<file path="src/rtl/rom_arbiter.sv">
// rom_arbiter: shares one synchronous ROM read port between two burst
// requesters. Bursts are granted round-robin, addresses wrap at DEPTH-1,
// and returned words are steered to the owner with valid/last strobes.
module rom_arbiter #(
    parameter int DEPTH = 100,
    parameter int AW    = 8,
    parameter int DW    = 32
) (
    input  logic          clk,
    input  logic          rst_n,
    input  logic          req0_i,
    input  logic          req1_i,
    input  logic [AW-1:0] start0_i,
    input  logic [AW-1:0] start1_i,
    input  logic [AW-1:0] len0_i,
    input  logic [AW-1:0] len1_i,
    output logic          ack0_o,
    output logic          ack1_o,
    output logic          err0_o,
    output logic          err1_o,
    output logic          rvalid0_o,
    output logic          rvalid1_o,
    output logic          rlast0_o,
    output logic          rlast1_o,
    output logic [DW-1:0] rdata0_o,
    output logic [DW-1:0] rdata1_o,
    output logic          rom_en_o,
    output logic [AW-1:0] rom_addr_o,
    input  logic [DW-1:0] rom_data_i,
    output logic          busy_o
);

    typedef enum logic [1:0] {
        S_IDLE,
        S_BURST,
        S_DRAIN
    } state_e;

    // Highest legal address / length value; also the wrap point.
    localparam logic [AW-1:0] LAST = AW'(DEPTH - 1);

    state_e        state_q, state_d;
    logic          owner_q, owner_d;   // requester that owns the current burst
    logic          rr_q, rr_d;         // requester favoured when both ask
    logic [AW-1:0] addr_q, addr_d;     // next ROM address to issue
    logic [AW-1:0] rem_q, rem_d;       // words left to issue after this one
    logic [1:0]    ack_q, ack_d;
    logic [1:0]    err_q, err_d;
    logic          rvalid_q, rvalid_d; // rom_en delayed to match ROM latency
    logic          rlast_q, rlast_d;

    logic          can_accept;
    logic          any_req;
    logic          gsel;
    logic [AW-1:0] sel_start;
    logic [AW-1:0] sel_len;
    logic          sel_bad;

    // Pick the candidate requester and decide whether its request is legal.
    always_comb begin
        can_accept = (state_q == S_IDLE) || (state_q == S_DRAIN);
        any_req    = req0_i | req1_i;
        if (req0_i && req1_i) begin
            gsel = rr_q;
        end else begin
            gsel = req1_i;
        end
        sel_start = gsel ? start1_i : start0_i;
        sel_len   = gsel ? len1_i   : len0_i;
        sel_bad   = (sel_start > LAST) || (sel_len > LAST);
    end

    // Next-state logic for the burst sequencer and its response strobes.
    always_comb begin
        // NOTE: every variable gets a default before the case so no path
        // leaves one unassigned, which would otherwise infer a latch.
        state_d  = state_q;
        owner_d  = owner_q;
        rr_d     = rr_q;
        addr_d   = addr_q;
        rem_d    = rem_q;
        ack_d    = '0;
        err_d    = '0;
        rvalid_d = (state_q == S_BURST);
        rlast_d  = (state_q == S_BURST) && (rem_q == '0);

        case (state_q)
            S_BURST: begin
                if (rem_q == '0) begin
                    state_d = S_DRAIN;
                end else begin
                    addr_d = (addr_q == LAST) ? '0 : addr_q + 1'b1;
                    rem_d  = rem_q - 1'b1;
                end
            end
            S_IDLE, S_DRAIN: begin
                // The final word returns during DRAIN, so a new request can be
                // taken on the edge that ends it.
                state_d = S_IDLE;
                if (can_accept && any_req) begin
                    ack_d[gsel] = 1'b1;
                    if (sel_bad) begin
                        err_d[gsel] = 1'b1;
                    end else begin
                        state_d = S_BURST;
                        owner_d = gsel;
                        addr_d  = sel_start;
                        rem_d   = sel_len;
                        rr_d    = ~gsel;
                    end
                end
            end
            default: begin
                state_d = S_IDLE;
            end
        endcase
    end

    // State and strobe registers; reset abandons any burst in flight.
    always_ff @(posedge clk or negedge rst_n) begin
        if (!rst_n) begin
            state_q  <= S_IDLE;
            owner_q  <= 1'b0;
            rr_q     <= 1'b0;
            addr_q   <= '0;
            rem_q    <= '0;
            ack_q    <= '0;
            err_q    <= '0;
            rvalid_q <= 1'b0;
            rlast_q  <= 1'b0;
        end else begin
            // NOTE: non-blocking assignments so every register samples the
            // pre-edge values regardless of statement order.
            state_q  <= state_d;
            owner_q  <= owner_d;
            rr_q     <= rr_d;
            addr_q   <= addr_d;
            rem_q    <= rem_d;
            ack_q    <= ack_d;
            err_q    <= err_d;
            rvalid_q <= rvalid_d;
            rlast_q  <= rlast_d;
        end
    end

    assign busy_o     = (state_q == S_BURST) || (state_q == S_DRAIN);
    assign rom_en_o   = (state_q == S_BURST);
    assign rom_addr_o = rom_en_o ? addr_q : '0;

    assign ack0_o = ack_q[0];
    assign ack1_o = ack_q[1];
    assign err0_o = err_q[0];
    assign err1_o = err_q[1];

    // Returned words go only to the owner; the other side stays quiet.
    assign rvalid0_o = rvalid_q & ~owner_q;
    assign rvalid1_o = rvalid_q &  owner_q;
    assign rlast0_o  = rlast_q  & ~owner_q;
    assign rlast1_o  = rlast_q  &  owner_q;
    assign rdata0_o  = rvalid0_o ? rom_data_i : '0;
    assign rdata1_o  = rvalid1_o ? rom_data_i : '0;

endmodule

</file>
<file path="config.mk">
export PLATFORM = ihp-sg13g2
export DESIGN_NAME = rom_arbiter
export DESIGN_NICKNAME = d
export VERILOG_FILES = /design/src/rtl/rom_arbiter.sv
export SDC_FILE = /design/constraint.sdc
export NUM_CORES = 1
export LEC_CHECK = 0
export BUFFER_PORTS_ARGS = -buffer_cell sg13g2_buf_4
export CAP_MARGIN = 20
export CORE_MARGIN = 20
export CORE_UTILIZATION = 40
export CTS_CLUSTER_SIZE = 5
export DETAILED_ROUTE_END_ITERATION = 8
export HOLD_SLACK_MARGIN = 0.1
export PLACE_DENSITY_LB_ADDON = 0.05
export SLEW_MARGIN = 15
export SYNTH_ARGS = -nofsm -noshare
export SYNTH_HDL_FRONTEND = slang
export SYNTH_SLANG_ARGS = --single-unit
</file>
<file path="constraint.sdc">
create_clock -name clk -period 1.1 [get_ports clk]
set_input_delay 0.055 -clock clk [delete_from_list [all_inputs] [get_ports clk]]
set_output_delay 0.055 -clock clk [all_outputs]
set_load 0.03 [all_outputs]
</file>
== Word level (Yosys, flattened, before mapping) ==
Cells that the tools add are included.

* $add $sub $neg: 2
* $lt $le $gt $ge: 4
* Equality and inequality tests: 7
* Multiplexer cells: 26
* Bitwise operators: 8
* Reductions and logical operators: 13

{| class="wikitable"
|+ Operators by type and width
! operator !! number
|-
| $mux W8 || 10
|-
| $mux W32 || 2
|-
| $pmux W8 S2 || 2
|-
| $gt A8 B7 Y1 const B || 2
|-
| $mux W2 || 6
|-
| $add A8 B1 Y8 const B || 1
|-
| $eq A8 B7 Y1 const B || 1
|-
| $logic_not A8 Y1 || 1
|-
| $sub A8 B1 Y8 const B || 1
|-
| $ne A2 B2 Y1 const B || 3
|-
| $and A1 B1 Y1 || 4
|-
| $logic_and A1 B1 Y1 || 4
|-
| $mux W1 || 4
|-
| $pmux W2 S2 || 1
|-
| $reduce_and A4 Y1 || 1
|-
| $logic_or A1 B1 Y1 || 3
|-
| $not A1 Y1 || 3
|-
| $reduce_and A3 Y1 || 1
|-
| $eq A2 B1 Y1 const B || 1
|-
| $eq A2 B2 Y1 const B || 1
|-
| $logic_not A2 Y1 || 1
|-
| $lt A1 B2 Y1 const B || 1
|-
| $ne A2 B1 Y1 const B || 1
|-
| $reduce_bool A2 Y1 || 1
|-
| other kinds (4) || 4
|}

* Register bits after elaboration: 26
* Input port bits: 68
* Word-level logic and storage cells: 69

== Longest topological paths before layout ==
* Depth in word-level cells: 9
* Depth in mapped cells: 8

== Worst setup path after synthesis ==
No wires, ideal clock.

* Path kind: reg-to-reg
* Start: register rem_q[0]
* End: register rem_q[1]
* Data arrival time: 1001 ps
* Required time: 962 ps
* Setup slack: -39 ps
* Cell stages (with the launch flop): 7
* Clock period less this slack: 1139 ps
* Cell sequence: dfrbpq_1 nor4_2 a21o_2 buf_8 nor3_1 a21o_1 a221oi_1

* Word-level cells in the longest chain between the ends: 3
* Elaborated cells between the ends (all ways): 6

{| class="wikitable"
|+ Ends and longest elaborated chain
! element !! RTL line !! source
|-
| start, declared || 46 || <nowiki>logic [AW-1:0] rem_q, rem_d;</nowiki>
|-
| start signal, assigned || 138 || <nowiki>rem_q <= rem_d;</nowiki>
|-
| $sub A8 B1 Y8 / $logic_not A8 Y1 (equally long branches) || 93, 89 ||
|-
| $mux W8 / $ne A2 B2 Y1 (equally long branches) || -- ||
|-
| $pmux W8 S2 / $reduce_and A4 Y1 (equally long branches) || -- ||
|}

Parallel ways exist; a longest one is shown, timed or not. The select of a mux whose other input is x is not followed.
A chain may end at the register's enable or synchronous reset.

== Worst setup path in the final report ==
* Start: register rr_q
* End: register rem_q[5]

* Word-level cells in the longest chain between the ends: 6
* Elaborated cells between the ends (all ways): 11

{| class="wikitable"
|+ Ends and longest elaborated chain
! element !! RTL line !! source
|-
| start, declared || 44 || <nowiki>logic rr_q, rr_d;</nowiki>
|-
| start signal, assigned || 136 || <nowiki>rr_q <= rr_d;</nowiki>
|-
| $mux W1 * || 63 || <nowiki>if (req0_i && req1_i) begin</nowiki>
|-
| $mux W8 (on tied branches) || 68, 69 ||
|-
| $gt A8 B7 Y1 || 70 || <nowiki>sel_bad = (sel_start > LAST) || (sel_len > LAST);</nowiki>
|-
| $logic_or A1 B1 Y1 || 70 ||
|-
| $ne A2 B2 Y1 (no line) || -- ||
|-
| $reduce_and A4 Y1 (no line) || -- ||
|}

Mark *: on every way between the ends. The rest lies on a longest branch, timed or not. The select of a mux whose other input is x is not followed.

==> flow_summary.ini <==
[power_and_ir_drop]
leakage_nw = 202.2
vdd_drop_max_v = 0.01319
pwr_density_cell_nw_per_um2 = 964.6
finalPower_mw = 6.145

[grt]
antenna_found_initial = 0
grt_usage = 0.08910
grt_pass1_vias = 2601
grt_start_max_net_pins = 9
grt_pass1_wl_mm = 18.30
grt_overflow = 0

[setup_path]
worstPathRequired_ps = 1150
r2r_slack_ps = -30
max_stage_delay_ps = 190
worst-path-buf-inv = 2
cp_top_family = compound AO/OA/AOI/OAI gates
critical_path_arrival_ps = 1180
rr_endpoint = rem_q[5]
path_cells = nand2b_2 -> a221oi_1 -> a22oi_1 -> buf_4 -> buf_4 -> a221oi_1
crit_type = reg2reg
r2r-start = rr_q
slowest_stage = a221oi_1
end_kind = flip-flop
critPathLaunchType = flip-flop
rr_worst_depth = 6
cp_max_fo = 7

[clocking]
cts-root-buf = buf_4
cts_made_buffers = 5
clk_latency_ps = 200
clk_pin_slew_ps = 50
htreeDepth = 2
cts_tree = built
cts.sinks = 26
cts_buffer_depth = 2

[die]
rows = 24
die_w_um = 136.1
io_pins = 150
initial_core_util = 0.4261
taps = 0
dieArea_um2 = 18520
coreArea_um2 = 8666
die_h_um = 136.1

[run_status]
status = finished with violations
violations = setup timing

[synth]
synth_cell_types = 31
synth.area.top_cells = dfrbpq_1 (34%), and2_1 (20%), mux2_1 (7.4%)
synth_area_um2 = 3692
synth_top_area_share = 0.3450
synthesis.nets = 336
seq_area_frac_synth = 0.3450
synth_cells = 268
synth_area_leader_cell = dfrbpq_1
syn_area_per_cell_um2 = 13.78
synth-seq-cells = 26
yosys_warnings = 1

[sta]
drv_fanout = 0
rsz0062_at_grt = true
fin_crit_sh = 1.024
finalHoldViolCount = 0
maxSlewViolCount = 0
finalSetupViolCount = 8
fmax_mhz = 887.4
max_slew_margin = 0.8881
tns_ps = -140.5
setup_slack_ps = -26.89
hold_slack_ps = 135.3
min_period_ps = 1127
tightest_slew_ps = 280.5
skew_ps = 7.653

[routing]
drt_first_pass_iters = 4
antenna_left = 0
wl_per_cell_um = 26.12
drt-initial-drc-count = 113
vias_per_cell = 5.352
drc = 0
drt-total-wl_mm = 12.25
vias = 2510

[placement]
preCtsSetupSlack_ps = -61.05
port-buffer-count = 149
place_hpwl_mm = 10.75
gp_congestion = 0.5752

[worst_hold_path]
hold_end = ack_q[1]
hold_class = in2reg
min_from = req1_i
hold_depth = 3

[cells_and_area]
final_common_cell = buf_4
most-common-layout-cells = buf_4 (157), and2_1 (80), buf_1 (44)
fillers = 425
area_growth_pct = 72.53
antenna_cells = 0
drive_above_1_share = 0.3945
nNetsFinal = 537

[job]
max-cap-violations = 0
-- tightest hold or removal path: cells and delay by family --
kind,cells,cell delay (ps)
and+or+nand+nor,1,90
buffers and inverters,2,150
-- worst max-delay path by stage --
stage	startpoint	to	slack, ps	cells after the start
2_1_floorplan	rem_q[3]	rem_q[1]	0.8	6
3_3_place_gp	len1_i[3]	addr_q[3]	-7	6
3_5_place_dp	start1_i[4]	addr_q[1]	-60	6
4_1_cts	rr_q	rem_q[4]	1	6
5_1_grt	rr_q	addr_q[6]	-110	6
6_report	rr_q	rem_q[5]	-30	6
-- routing by layer --
metal / share of wire / wire length, µm / track usage / up-vias
Metal4: 0.0038 / 47 / 0 / 3
Metal2: 0.50 / 6086 / 0.2103 / 1137
Metal5: 0.0022 / 27 / 0 / -
Metal1: - / - / - / 1349
Metal3: 0.50 / 6091 / 0.1524 / 21
-- Yosys cell counts --
library cell,number
a21o_1,5
buf_1,11
inv_1,11
nor2b_1,5
and3_1,3
inv_2,1
nand3_1,4
buf_2,3
nor2_1,24
nor3_1,4
o21ai_1,17
nand4_1,3
nand2_1,6
nor4_1,5
a221oi_1,12
dfrbpq_1,26
nand2b_1,3
nor4_2,1
a21oi_2,1
xor2_1,1
nand3b_1,2
or3_1,5
a21o_2,1
a22oi_1,5
or2_1,3
and4_1,1
a21oi_1,5
buf_8,1
and2_1,82
buf_4,2
mux2_1,15
-- final cells by class --
| cell class | instances | area, µm² | share of cell area |
|---|---|---|---|
| Multi-Input combinational cell | 213 | 2235 | 0.3509 |
| Sequential cell | 26 | 1277 | 0.2005 |
| Clock inverter | 2 | 10.89 | 0.001709 |
| Timing Repair Buffer | 211 | 2705 | 0.4247 |
| Inverter | 12 | 68.95 | 0.01082 |
| Clock buffer | 5 | 72.58 | 0.01139 |
-- state kept, by name, summed over array words and instances, names as in the netlist --
register	flops
owner_q	1
rem_q	8
addr_q	8
err_q	2
ack_q	2
rvalid_q	1
rlast_q	1
state_q	2
rr_q	1
-- through the flow --
step | cells | utilization | cell area [µm²]
3_3_place_gp | 452 | 0.7052 | 6111
3_5_place_dp | 452 | 0.7052 | 6111
4_1_cts | 464 | 0.7230 | 6265
2_1_floorplan | 268 | - | 3694
6_report | 469 | 0.7351 | 6370
5_1_grt | 469 | 0.7351 | 6370
-- power breakdown --
part           internal (mW)  total (mW)  switching [mW]
Sequential              1.74        1.90           0.161
Combinational           1.80        3.87            2.07
Clock                  0.174       0.373           0.200
-- cells by family (layout without fill, tap and decap cells) --
logic type,count (synthesis),after routing,share of synthesized area
multiplexers,15,15,0.07371
AND/OR/NAND/NOR,151,151,0.3750
XOR/XNOR,1,1,0.003931
flip-flops,26,26,0.3450
AO/OA/AOI/OAI,46,46,0.1410
buffers and inverters,29,230,0.06143
-- repair_timing --
action / in CTS / in global routing
hold buffers: 2 / 0
resized for setup: 7 / 14
cloned: 0 / 0
setup buffers: 3 / 5
pin swaps: 2 / 9
endpoints found under the setup margin: 44 / 57
endpoints found under the hold margin: 3 / 0
(Power assumes the default switching activity.)
